### src/rtl/serial_subtractor.sv
// rtl/serial_subtractor.sv - bit-serial subtractor computing D = X - Y, LSB first
// One full-subtractor cell plus a borrow flop; start/busy/done handshake.
module serial_subtractor #(
    parameter int WIDTH = 4
) (
    input  logic             clk,
    input  logic             rst,
    input  logic             start,
    input  logic [WIDTH-1:0] X,
    input  logic [WIDTH-1:0] Y,
    output logic [WIDTH-1:0] D,
    output logic             B,
    output logic             busy,
    output logic             done
);
    localparam int CW = (WIDTH > 1) ? $clog2(WIDTH) : 1;

    typedef enum logic [1:0] {IDLE, RUN, DONE} stateType;

    stateType         state;
    stateType         stateNext;
    logic [WIDTH-1:0] xs;
    logic [WIDTH-1:0] ys;
    logic [WIDTH-1:0] rs;
    logic [CW-1:0]    cnt;
    logic             borrow;
    logic             diffBit;
    logic             borrowNext;
    logic             lastBit;
    logic             accept;
    logic [WIDTH:0]   rsCat;
    logic [WIDTH-1:0] rsNext;

    // Full-subtractor cell on the current LSBs; the concat form keeps WIDTH=1 legal.
    always_comb begin
        diffBit    = xs[0] ^ ys[0] ^ borrow;
        borrowNext = (~xs[0] & ys[0]) | (~(xs[0] ^ ys[0]) & borrow);
        rsCat      = {diffBit, rs};
        rsNext     = rsCat[WIDTH:1];
        lastBit    = (cnt == CW'(WIDTH - 1));
    end

    always_comb begin
        stateNext = state;
        accept    = 1'b0;
        case (state)
            IDLE: begin
                if (start) begin
                    accept    = 1'b1;
                    stateNext = RUN;
                end
            end
            RUN: begin
                if (lastBit) begin
                    stateNext = DONE;
                end
            end
            DONE:    stateNext = IDLE;
            default: stateNext = IDLE;
        endcase
    end

    always_ff @(posedge clk) begin
        if (rst) begin
            state <= IDLE;
        end else begin
            state <= stateNext;
        end
    end

    always_ff @(posedge clk) begin
        if (rst) begin
            xs     <= '0;
            ys     <= '0;
            rs     <= '0;
            cnt    <= '0;
            borrow <= 1'b0;
            D      <= '0;
            B      <= 1'b0;
            busy   <= 1'b0;
            done   <= 1'b0;
        end else begin
            busy <= (stateNext == RUN);
            done <= (stateNext == DONE);
            if (accept) begin
                xs     <= X;
                ys     <= Y;
                rs     <= '0;
                cnt    <= '0;
                borrow <= 1'b0;
            end else if (state == RUN) begin
                borrow <= borrowNext;
                rs     <= rsNext;
                xs     <= xs >> 1;
                ys     <= ys >> 1;
                cnt    <= cnt + 1'b1;
                // Result registers only move on the final bit so they hold otherwise.
                if (lastBit) begin
                    D <= rsNext;
                    B <= borrowNext;
                end
            end
        end
    end
endmodule

### config.mk
export PLATFORM = ihp-sg13g2
export DESIGN_NAME = serial_subtractor
export DESIGN_NICKNAME = d
export VERILOG_FILES = /design/src/rtl/serial_subtractor.sv
export SDC_FILE = /design/constraint.sdc
export NUM_CORES = 1
export LEC_CHECK = 0
export BUFFER_PORTS_ARGS = -buffer_cell sg13g2_buf_4
export CORE_MARGIN = 30
export CORE_UTILIZATION = 35
export DETAILED_ROUTE_END_ITERATION = 10
export HOLD_SLACK_MARGIN = 0.15
export PLACE_DENSITY_LB_ADDON = 0.08
export RECOVER_POWER = 50
export REMOVE_ABC_BUFFERS = 1
export SETUP_SLACK_MARGIN = 0.2
export SLEW_MARGIN = 20
export SYNTH_ARGS = -nofsm -noshare
export SYNTH_HDL_FRONTEND = slang
export SYNTH_SLANG_ARGS = --single-unit
### constraint.sdc
create_clock -name clk -period 2.3 [get_ports clk]
set_input_delay 0.115 -clock clk [delete_from_list [all_inputs] [get_ports clk]]
set_output_delay 0.115 -clock clk [all_outputs]
set_load 0.005 [all_outputs]
### ihp-sg13g2_excerpts/config.mk
# From ihp-sg13g2/config.mk (excerpt)
# The design's config.mk overrides what is set with ?=.
export DONT_USE_CELLS += \
sg13g2_lgcp_1 \
sg13g2_sighold \
sg13g2_slgcp_1 \
sg13g2_dfrbp_2
export IO_PLACER_V ?= Metal2
export IO_PLACER_H ?= Metal3
export CORE_MARGIN ?= 17.5
export PLACE_DENSITY ?= 0.65
export MIN_ROUTING_LAYER    ?= Metal2
export MAX_ROUTING_LAYER    ?= Metal5
### ihp-sg13g2_excerpts/tech.lef
# From ihp-sg13g2/lef/sg13g2_tech.lef (excerpt)
LAYER Metal2
  TYPE ROUTING ;
  DIRECTION VERTICAL ;
  PITCH 0.48 ;
  WIDTH 0.20 ;
END Metal2
LAYER Metal3
  TYPE ROUTING ;
  DIRECTION HORIZONTAL ;
  PITCH 0.42 ;
  WIDTH 0.20 ;
END Metal3
LAYER Metal4
  TYPE ROUTING ;
  DIRECTION VERTICAL ;
  PITCH 0.48 ;
  WIDTH 0.20 ;
END Metal4
LAYER Metal5
  TYPE ROUTING ;
  DIRECTION HORIZONTAL ;
  PITCH 0.42 ;
  WIDTH 0.20 ;
END Metal5
# From ihp-sg13g2/lef/sg13g2_stdcell.lef (excerpt)
SITE CoreSite
  CLASS CORE ;
  SIZE 0.48 BY 3.78 ;
END CoreSite
### ihp-sg13g2_excerpts/setRC.tcl
# From ihp-sg13g2/setRC.tcl (excerpt)
# Resistance in kohm and capacitance in pF, per um of wire. Final timing uses extracted values instead.
set_layer_rc -layer Metal2 -resistance 2.53519E-03 -capacitance 1.69121E-04
set_layer_rc -layer Metal3 -resistance 1.54329E-03 -capacitance 1.82832E-04
set_layer_rc -layer Metal4 -resistance 6.31424E-04 -capacitance 1.66454E-04
set_layer_rc -layer Metal5 -resistance 6.84051E-04 -capacitance 8.57431E-05
set_wire_rc -signal -resistance 2.07259E-03 -capacitance 1.73072E-04
set_wire_rc -clock -resistance 2.48603E-03 -capacitance 1.44812E-04
### ihp-sg13g2_excerpts/cells.lib
/* An excerpt, not the whole library; the values are those that the flow read. Cells: for some kinds
   of gate, the type with the most total area after synthesis of run 1. It also covers part of the
   worst setup path after layout of run 1. Delay tables are given for some arcs of that path. Where
   several tables fit an arc's edges, the slowest sets its delay; tables that set no delay on this
   path are left out. The other tables are samples, cut to their first index points. Everything else
   is left out. */
/* ihp-sg13g2/lib/sg13g2_stdcell_typ_1p20V_25C.lib */
library (sg13g2_stdcell_typ_1p20V_25C) {
  delay_model : table_lookup;
  capacitive_load_unit (1,pf);
  leakage_power_unit : "1pW";
  time_unit : "1ns";
  voltage_unit : "1V";
  nom_temperature : 25;
  nom_voltage : 1.2;
  operating_conditions (sg13g2_stdcell_typ_1p20V_25C) {
    process : 1;
    temperature : 25;
    voltage : 1.2;
  }
  power_lut_template (POWER_7x7ds1) {
    variable_1 : input_transition_time;
    variable_2 : total_output_net_capacitance;
  }
  lu_table_template (TIMING_DELAY_7x7ds1) {
    variable_1 : input_net_transition;
    variable_2 : total_output_net_capacitance;
  }
  power_lut_template (passive_POWER_7x1ds1) {
    variable_1 : input_transition_time;
  }
  cell (sg13g2_a21o_1) {
    area : 12.7008;
    pin (X) {
      direction : "output";
      function : "((A1*A2)+B1)";
      timing () {
        related_pin : "A1";
        timing_sense : positive_unate;
        timing_type : combinational;
        when : "!B1";
        cell_fall (TIMING_DELAY_7x7ds1) {
          index_1 ("0.0186, 0.0966, 0.174, 0.3294, 0.6408, 1.263, 2.5074");
          index_2 ("0.001, 0.0234, 0.039, 0.0648, 0.108, 0.18, 0.3");
          values ( \
            "0.0920313, 0.15567, 0.191379, 0.249237, 0.345431, 0.50541, 0.771917", \
            "0.121914, 0.18623, 0.222115, 0.27992, 0.376049, 0.536137, 0.802504", \
            "0.142003, 0.208081, 0.244239, 0.302252, 0.39852, 0.558587, 0.824769", \
            "0.171254, 0.24099, 0.277612, 0.336056, 0.432499, 0.592608, 0.85904", \
            "0.209216, 0.28636, 0.324124, 0.382978, 0.479533, 0.63979, 0.906487", \
            "0.254496, 0.345753, 0.386177, 0.447115, 0.543385, 0.703412, 0.970003", \
            "0.310362, 0.422948, 0.468375, 0.53322, 0.633791, 0.795325, 1.06228" \
          );
        }
      }
    }
    pin (A1) {
      direction : "input";
      capacitance : 0.00271758;
    }
    pin (A2) {
      direction : "input";
      capacitance : 0.00280734;
    }
    pin (B1) {
      direction : "input";
      capacitance : 0.00263163;
    }
  }
  cell (sg13g2_a22oi_1) {
    area : 10.8486;
    cell_leakage_power : 138.865;
    pin (Y) {
      direction : "output";
      function : "!((A1*A2)+(B1*B2))";
    }
    pin (A1) {
      direction : "input";
      capacitance : 0.00310361;
    }
    pin (A2) {
      direction : "input";
      capacitance : 0.00309569;
    }
    pin (B1) {
      direction : "input";
      capacitance : 0.00303787;
    }
    pin (B2) {
      direction : "input";
      capacitance : 0.00301539;
    }
  }
  cell (sg13g2_dfrbpq_1) {
    area : 48.9888;
    cell_leakage_power : 510.516;
    pin (Q) {
      direction : "output";
      function : "IQ";
      timing () {
        related_pin : "CLK";
        timing_sense : non_unate;
        timing_type : rising_edge;
        cell_rise (TIMING_DELAY_7x7ds1) {
          index_1 ("0.0186, 0.0966, 0.174, 0.3294, 0.6408, 1.263, 2.5074");
          index_2 ("0.001, 0.0234, 0.039, 0.0648, 0.108, 0.18, 0.3");
          values ( \
            "0.156312, 0.221556, 0.264872, 0.336742, 0.456284, 0.655461, 0.98727", \
            "0.193883, 0.259702, 0.303134, 0.374646, 0.494267, 0.693571, 1.02603", \
            "0.219552, 0.28525, 0.328671, 0.400172, 0.519756, 0.718981, 1.05283", \
            "0.258003, 0.323679, 0.367198, 0.438686, 0.558207, 0.75734, 1.0894", \
            "0.313349, 0.378983, 0.422406, 0.494019, 0.613563, 0.812697, 1.14462", \
            "0.389671, 0.455303, 0.498808, 0.570266, 0.689911, 0.889149, 1.22102", \
            "0.492522, 0.55849, 0.601935, 0.673454, 0.793027, 0.992345, 1.32417" \
          );
        }
      }
    }
    pin (CLK) {
      direction : "input";
      capacitance : 0.00276968;
      internal_power () {
        rise_power (passive_POWER_7x1ds1) {
          index_1 ("0.0186, 0.0966, 0.174");
          values ( \
            "0.0110468, 0.0106605, 0.0106869" \
          );
        }
      }
    }
    pin (D) {
      direction : "input";
      capacitance : 0.00141962;
    }
    pin (RESET_B) {
      direction : "input";
      capacitance : 0.00508666;
    }
    ff (IQ,IQN) {
      clear : "RESET_B'";
      clocked_on : "CLK";
      next_state : "D";
    }
  }
  cell (sg13g2_dlygate4sd3_1) {
    area : 16.3296;
    pin (X) {
      direction : "output";
      function : "A";
      timing () {
        related_pin : "A";
        timing_sense : positive_unate;
        timing_type : combinational;
        cell_fall (TIMING_DELAY_7x7ds1) {
          index_1 ("0.0186, 0.0966, 0.174, 0.3294, 0.6408, 1.263, 2.5074");
          index_2 ("0.001, 0.0234, 0.039, 0.0648, 0.108, 0.18, 0.3");
          values ( \
            "0.35893, 0.437052, 0.476526, 0.536837, 0.634141, 0.794506, 1.061", \
            "0.402075, 0.480173, 0.51913, 0.579847, 0.677245, 0.837373, 1.10383", \
            "0.438218, 0.516379, 0.555918, 0.616099, 0.71346, 0.873871, 1.14025", \
            "0.499116, 0.577275, 0.61644, 0.677031, 0.774362, 0.93469, 1.20117", \
            "0.593103, 0.671387, 0.710501, 0.770994, 0.868489, 1.02876, 1.29527", \
            "0.727564, 0.805561, 0.84478, 0.905353, 1.00285, 1.16316, 1.42966", \
            "0.90967, 0.988401, 1.02775, 1.08858, 1.18601, 1.34632, 1.61288" \
          );
        }
      }
    }
    pin (A) {
      direction : "input";
      capacitance : 0.00150175;
    }
  }
  cell (sg13g2_inv_1) {
    area : 5.4432;
    cell_leakage_power : 63.0032;
    pin (Y) {
      direction : "output";
      function : "!(A)";
    }
    pin (A) {
      direction : "input";
      capacitance : 0.00286745;
    }
  }
  cell (sg13g2_nand2_1) {
    area : 7.2576;
    cell_leakage_power : 81.2456;
    pin (Y) {
      direction : "output";
      function : "!(A*B)";
    }
    pin (A) {
      direction : "input";
      capacitance : 0.00288593;
    }
    pin (B) {
      direction : "input";
      capacitance : 0.00297812;
    }
  }
  cell (sg13g2_nor2_1) {
    area : 7.2576;
    cell_leakage_power : 82.9235;
    pin (Y) {
      direction : "output";
      function : "!(A+B)";
      internal_power () {
        related_pin : "B";
        rise_power (POWER_7x7ds1) {
          index_1 ("0.0186, 0.0966");
          index_2 ("0.001, 0.0234, 0.039");
          values ( \
            "0.00214703, 0.00254861, 0.00255102", \
            "0.00206685, 0.00230515, 0.00233929" \
          );
        }
      }
    }
    pin (A) {
      direction : "input";
      capacitance : 0.00304068;
    }
    pin (B) {
      direction : "input";
      capacitance : 0.00291906;
    }
  }
}
Cells and area after synthesis of run 1, for the excerpt's cell types
Instances and area
  dfrbpq_1: count 21, total area 1028.8 sq um
  nor2_1: count 24, total area 174.2 sq um
  nand2_1: count 17, total area 123.4 sq um
  a22oi_1: count 9, total area 97.6 sq um
  inv_1: count 10, total area 54.4 sq um
  a21o_1: count 1, total area 12.7 sq um
  other types (16): count 37, total area 386.5 sq um
  all cells: count 119, total area 1877.6 sq um

Slew, load and delay along the final worst setup path of run 1
With extracted wires. A load is pins plus wire; the timer also models wire resistance, so a delay can differ from the table's value at that load.
Launch
  kind: register -> register
  clock arrival at the launching flip-flop: 0.1891 ns
Arcs
  dfrbpq_1: timing arc CLK->Q, transitions rise->rise, wire delay to the input 0.0000 ns, input transition 0.0436 ns, fanout 4, output load 0.0130 pF, cell delay 0.2033 ns
  buf_1: timing arc A->X, transitions rise->rise, wire delay to the input 0.0000 ns, input transition 0.0614 ns, fanout 8, output load 0.0282 pF, cell delay 0.1470 ns
  buf_1: timing arc A->X, transitions rise->rise, wire delay to the input 0.0002 ns, input transition 0.1208 ns, fanout 8, output load 0.0335 pF, cell delay 0.1839 ns
  inv_1: timing arc A->Y, transitions rise->fall, wire delay to the input 0.0001 ns, input transition 0.1424 ns, fanout 2, output load 0.0067 pF, cell delay 0.0692 ns
  a21o_1: timing arc A1->X, transitions fall->fall, wire delay to the input 0.0000 ns, input transition 0.0474 ns, fanout 3, output load 0.0138 pF, cell delay 0.1393 ns
  a22oi_1: timing arc A2->Y, transitions fall->rise, wire delay to the input 0.0002 ns, input transition 0.0584 ns, fanout 1, output load 0.0059 pF, cell delay 0.1059 ns
  nor2_1: timing arc B->Y, transitions rise->fall, wire delay to the input 0.0001 ns, input transition 0.0930 ns, fanout 1, output load 0.0018 pF, cell delay 0.0447 ns
  dlygate4sd3_1: timing arc A->X, transitions fall->fall, wire delay to the input 0.0000 ns, input transition 0.0278 ns, fanout 1, output load 0.0024 pF, cell delay 0.3690 ns
At the end point
  data arrival time: 1.4523 ns
  data required time: 2.3771 ns
  setup slack: 0.9248 ns

==> flow_metrics.tcl, run 1 <==
set metrics [dict create \
    power_density_mw_per_mm2 312 \
    critPathLaunchType "flop" \
    finalInstanceArea_mm2 0.00237 \
    drt_iter0_drc 64 \
    holdBufCountCts 3 \
    root_buffer "buf_4" \
    yosys_warnings 1 \
    hold_violations 0 \
    p_leak_nw 185 \
    syn2layout_area_growth_pct 26.3 \
    synth_cell_type_count 22 \
    ios 18 \
    maxSlewHeadroom_pct 88.6 \
    whs_ns 0.214 \
    synth_area_leaders "dfrbpq_1 (55%), nor2_1 (9.3%), nand2_1 (6.6%)" \
    die_h_um 133 \
    highest_layer "Metal4" \
    nets 176 \
    power_mw 0.741 \
    cts_tree "done" \
    cts_num_sinks 21 \
    drv_fanout 0 \
    fin_crit_sh_pct 59.8 \
    place_hpwl_um 2600 \
    drt_wl_total_um 3210 \
    cp-end-kind "flop" \
    cap_violations 0 \
    finalCriticalPeriod_ns 1.38 \
    finalSetupTns_ns 0 \
    worst_pin_slew_ns 0.286 \
    cp.arrival_ns 1.45 \
    rsz0062_at_grt "no" \
    dieWidth_um 133 \
    clk_path_buf_depth 2 \
    grt_usage_pct 2.75 \
    hp-class "input pin to flop" \
    setup_viol 0 \
    core_area_mm2 0.00524 \
    syn_area_mm2 0.00188 \
    place_area_mm2 0.00224 \
    cts_resized 0 \
    avgSynthCellArea_um2 15.8 \
    io_buffers 17 \
    grt-ovfl-total 0 \
    yosys.area.top_type "dfrbpq_1" \
    slew_viol_final 0 \
    cp.required_ns 2.38 \
    path_clk_slew_ns 0.04 \
    wl_per_cell_um 19.3 \
    grt_pass1_vias 915 \
    clkLatencyLatePin_ns 0.19 \
    vdd_drop_max_uv 1730 \
    yosysSeqAreaShare_pct 54.8 \
    start_util_pct 35.8 \
    grt_max_degree 9 \
    vias 871 \
    drive_gt1_share_pct 9.04 \
    dieArea_mm2 0.0178 \
    dpl.cell_count 155 \
    antenna_found_initial 0 \
    cp_max_fo 8 \
    synth_seq_cells 21 \
    dominantRegCellSynth "dfrbpq_1" \
    wl_metal3_um 1420 \
    status "complete, no violations" \
    drtAntennaViolNets 0 \
    fill_cells 330 \
    rows 19 \
    numCtsBuffers 5 \
    dr.pass1.iters 4 \
    taps 0 \
    cts-htree-levels 2 \
    route.layer.metal2.wl_um 1720 \
    n_antenna_cell 0 \
    postCtsSetupBuffers 0 \
    syn_inst 119 \
    routed_via_density 5.25 \
    fin_skew_ns 0.00427 \
    max_freq_mhz 727 \
    worstSetupPathType "flop to flop" \
    stdcell_count 166 \
    grt_pass1_wl_um 5300 \
    yosys.area.top_type_share_pct 54.8 \
    drt_drc_violations_left 0 \
    wl_metal4_um 69 \
    place.gp.congestion 0.496 \
]
==> cell usage after synthesis (2+ instances only) <==
| cell | instances |
|---|---|
| nor2_1 | 24 |
| dfrbpq_1 | 21 |
| nand2_1 | 17 |
| inv_1 | 10 |
| a21oi_1 | 9 |
| a22oi_1 | 9 |
| nor3_1 | 8 |
| buf_1 | 3 |
| xnor2_1 | 3 |
| and3_1 | 2 |
| nand2b_1 | 2 |
==> worst paths after layout <==
| kind | slack (ns) | cells past startpoint | end | from |
|---|---|---|---|---|
| setup reg to reg | 0.92 | 7 | ys[3] | busy |
| setup / recovery | 0.92 | 7 | ys[3] | busy |
| hold reg to reg | 0.29 | 2 | D[0] | rs[1] |
| hold / removal | 0.21 | 4 | xs[1] | start |
==> kinds of logic (layout without fill, tap and decap cells) <==
group                  count (synthesis)  after routing  synth area share, %
AND/OR/NAND/NOR                       56             56                 23.7
AO/OA/AOI/OAI                         21             21                 11.5
flip-flops                            21             21                 54.8
buffers and inverters                 16             43                 6.57
XOR/XNOR                               4              4                 3.09
other                                  1             21                0.387
==> layout by cell type, fill, tap and decap left out <==
cell type      instances
and3_1                 2
dlygate4sd2_1          7
a21o_1                 1
nor2_1                24
nand2b_1               2
buf_4                 15
o21ai_1                1
a221oi_1               1
dfrbpq_1              21
tiehi                 21
nor3_1                 8
nand3_1                1
xnor2_1                3
a22oi_1                9
buf_1                  5
nor2b_1                1
nand2_1               17
or2_1                  1
a21oi_1                9
xor2_1                 1
dlygate4sd3_1          3
inv_1                 13
==> cell type report <==
type | instances | area (um^2) | area share, %
timing repair buffer | 25 | 332 | 14.0
tie | 21 | 152 | 6.43
inverter | 10 | 54.4 | 2.30
clock inverter | 3 | 16.3 | 0.689
multi-input combinational | 81 | 715 | 30.1
clock buffer | 5 | 72.6 | 3.06
sequential | 21 | 1030 | 43.4
==> registers in the layout, indices dropped and copies added, names as in the netlist <==
signal / count
ys: 4
cnt: 2
done: 1
rs: 3
xs: 4
busy: 1
D: 4
B: 1
borrow: 1
==> stage by stage <==
step / utilization, % / setup WS, ns
global placement: 42.7 / 1.24
finish: 45.3 / 0.925
floorplan: - / 1.23
detailed placement: 42.7 / 1.21
CTS: 45.3 / 0.905
global route: 45.3 / 0.806
==> power breakdown <==
group	internal (mW)	switching, mW
clock network	0.0839	0.0785
registers	0.511	0.00802
logic	0.0281	0.0310
total	0.623	0.117
==> worst max-delay path, stage by stage, from the launching register on <==
cell and delay, ns:
dfrbpq_1 0.20, buf_1 0.15, buf_1 0.18, inv_1 0.07
a21o_1 0.14, a22oi_1 0.11, nor2_1 0.04, dlygate4sd3_1 0.37
==> metal layers <==
metal / vias to the layer above / track usage, %
Metal4: 0 / 0
Metal5: - / 0
Metal2: 376 / 6.90
Metal3: 20 / 4.35
Metal1: 475 / -
No activity file was read; power rests on OpenSTA's default activity.
==> inputs of run 2 (changes only) <==
- ABC_AREA: not set -> 1
- clock period: 2.3 -> 1.3 ns (I/O delays scaled with it)
==> run 2 against run 1 <==
Sequential cell count is the same; synthesized area rose by 0.97%; cell area grew 5.7%; clock power rose by 86%; via count up 1.7%; sequential power rose by 77%; power up 82%; wire length is 9.8% higher; count of clock-buffer cells in the layout did not move; worst hold slack got worse by 0.017 ns; critical path type unchanged; critical endpoint is now D[1].
==> flow_metrics.tcl, run 2 <==
set metrics [dict create \
    status "complete, no violations" \
    postCtsSetupBuffers 0 \
    slew_viol_final 0 \
    fin_skew_ns 0.00319 \
    dominantRegCellSynth "dfrbpq_1" \
    io_buffers 17 \
    antenna_found_initial 0 \
    final-seq-area_mm2 0.00103 \
    drtAntennaViolNets 0 \
    grt_max_degree 9 \
    drt_iter0_drc 46 \
    cts-htree-levels 2 \
    max_stage_delay_ns 0.23 \
    setup_viol 0 \
    cp.arrival_ns 1.11 \
    grt_usage_pct 2.98 \
    place_hpwl_um 2680 \
    cp-end-kind "flop" \
    vdd_drop_max_uv 3890 \
    grt-ovfl-total 0 \
    cpMostUsedCell "nand2_1" \
    yosysSeqAreaShare_pct 54.3 \
    maxSlewHeadroom_pct 89.7 \
    top_regs "D: 4 flops, xs: 4 flops, ys: 4 flops" \
    n_antenna_cell 0 \
    route.layer.metal2.wl_um 1990 \
    numCtsBuffers 5 \
    worst_pin_slew_ns 0.258 \
    hold_violations 0 \
    yosys.area.top_type "dfrbpq_1" \
    synth_seq_cells 21 \
    root_buffer "buf_4" \
    p_int_mw 1.12 \
    critPathLaunchType "flop" \
    wl_metal4_um 43 \
    fin_crit_sh_pct 79.6 \
    clkLatencyLatePin_ns 0.19 \
    start_util_pct 36.2 \
    wl_metal3_um 1490 \
    dieArea_mm2 0.0178 \
    pwr-share-seq_pct 68.2 \
    fill_cells 336 \
    avgSynthCellArea_um2 14.7 \
    p_leak_nw 177 \
    cts_tree "done" \
    switching_share_pct 17.1 \
    taps 0 \
    hp-class "input pin to flop" \
    dieWidth_um 134 \
    core_area_mm2 0.00524 \
    cp_max_fo 8 \
    synth_cell_type_count 19 \
    final_common_cell "nand2_1" \
    wl_per_cell_um 19.3 \
    nets 193 \
    rows 19 \
    cp.required_ns 1.38 \
    path_clk_slew_ns 0.04 \
    synthTopCellsByCount "nand2_1 (40), dfrbpq_1 (21), a21oi_1 (11), inv_1 (11), nor2_1 (11)" \
    routed_via_density 4.84 \
    worstSetupPathType "flop to flop" \
    drt_wl_total_um 3520 \
    drt_drc_violations_left 0 \
    slowest_stage "dfrbpq_1" \
    rsz0062_at_grt "no" \
    syn2layout_area_growth_pct 32.2 \
    clk_path_buf_depth 2 \
    crit_chain "inv_4 -> nand2_1 -> nor2_2 -> inv_2 -> nor2_2 -> nand2_1 -> nand2_1" \
    dpl.cell_count 166 \
    cts_num_sinks 21 \
    grt_pass1_wl_um 5580 \
    die_h_um 134 \
    yosys.area.top_type_share_pct 54.3 \
    combinationalPowerShare_pct 9.4 \
    dr.pass1.iters 4 \
    drv_fanout 0 \
    vias 886 \
    crit_buf_inv 2 \
    syn_area_mm2 0.00190 \
    max_freq_mhz 967 \
    ios 18 \
    syn_inst 129 \
    yosys_warnings 1 \
    drive_gt1_share_pct 10.9 \
    switchingPower_mw 0.231 \
    multi_input_area_um2 748 \
    place.gp.congestion 0.499 \
    grt_pass1_vias 902 \
    cap_violations 0 \
    clkPwrFrac_pct 22.4 \
    stdcell_count 183 \
    final_cell_mix "nand2_1 (41), dfrbpq_1 (21), tiehi (21)" \
    synth.most_common_cell "nand2_1" \
    finalCriticalPeriod_ns 1.03 \
    critPathTopFamily "simple AND/OR/NAND/NOR gates" \
    synth_area_leaders "dfrbpq_1 (54%), nand2_1 (15%), a21oi_1 (5.3%)" \
    finalSetupTns_ns 0 \
    power_density_mw_per_mm2 538 \
]
run 2: changes by cell type after synthesis, sizes merged, moves of 6 or more:
| cell | change |
|---|---|
| a22oi | -9 |
| nand2 | +24 |
| nor2 | -11 |
| nor2b | +9 |
| nor3 | -6 |
| o21ai | +7 |
run 2: repair_timing:
item                                    4_1_cts  5_1_grt
hold buffers                                  9        0
resized for setup                             0        0
hold endpoints to repair                     13        0
endpoints found under the setup margin        0        0
run 2: power groups by stage:
stage | Combinational [mW] | Clock, mW | Sequential, mW
after floorplan | 0.0714 | 0 | 0.927
after global placement | 0.112 | 0 | 0.930
after detailed placement | 0.113 | 0 | 0.931
after CTS | 0.130 | 0.319 | 0.919
after global routing | 0.145 | 0.344 | 0.920
final | 0.127 | 0.301 | 0.919
run 2: path summary, 6_finish.rpt:
path | depth (start not counted) | start | slack [ns] | to
setup / recovery | 7 | done | 0.27 | D[1]
hold / removal | 5 | start | 0.20 | ys[3]
setup reg to reg | 7 | done | 0.27 | D[1]
hold reg to reg | 2 | rs[1] | 0.29 | D[0]
run 2: stage by stage:
stage	hold slack, ns	power (mW)	utilization [%]	worst slack (ns)	area [um^2]
5_1_grt	0.226	1.41	47.8	0.123	2510
2_1_floorplan	0.118	0.998	-	0.419	2010
6_report	0.197	1.35	47.8	0.266	2510
3_5_place_dp	0.231	1.04	43.5	0.349	2280
3_3_place_gp	0.231	1.04	43.5	0.364	2280
4_1_cts	0.183	1.37	48.0	0.333	2520
run 2: routing by layer:
layer,up-vias,global-route usage [%],part of all wire (%)
Metal1,503,-,-
Metal2,375,7.72,57
Metal3,8,4.53,42
Metal4,0,0,1.2
Metal5,-,0,0
run 2: cell type report:
class	instances	area share, %
clock buffer	5	2.90
timing repair buffer	29	16.4
tie	21	6.08
sequential	21	41.1
inverter	13	3.11
clock inverter	3	0.652
multi-input combinational	91	29.8
run 2: worst register-to-register path: cells and delay by family (launching register included):
family | cells | stage delay [ns]
flip-flops | 1 | 0.23
AND/OR/NAND/NOR | 5 | 0.55
buffers and inverters | 2 | 0.12
run 2: logic make-up (layout without fill, tap and decap cells):
kind of cell / count (synthesis) / in the layout / synth area share (%)
compound gates: 19 / 19 / 9.09
other cells: 1 / 21 / 0.383
buf+inv: 16 / 50 / 5.74
simple gates: 71 / 71 / 29.8
flops: 21 / 21 / 54.3
xor+xnor: 1 / 1 / 0.766
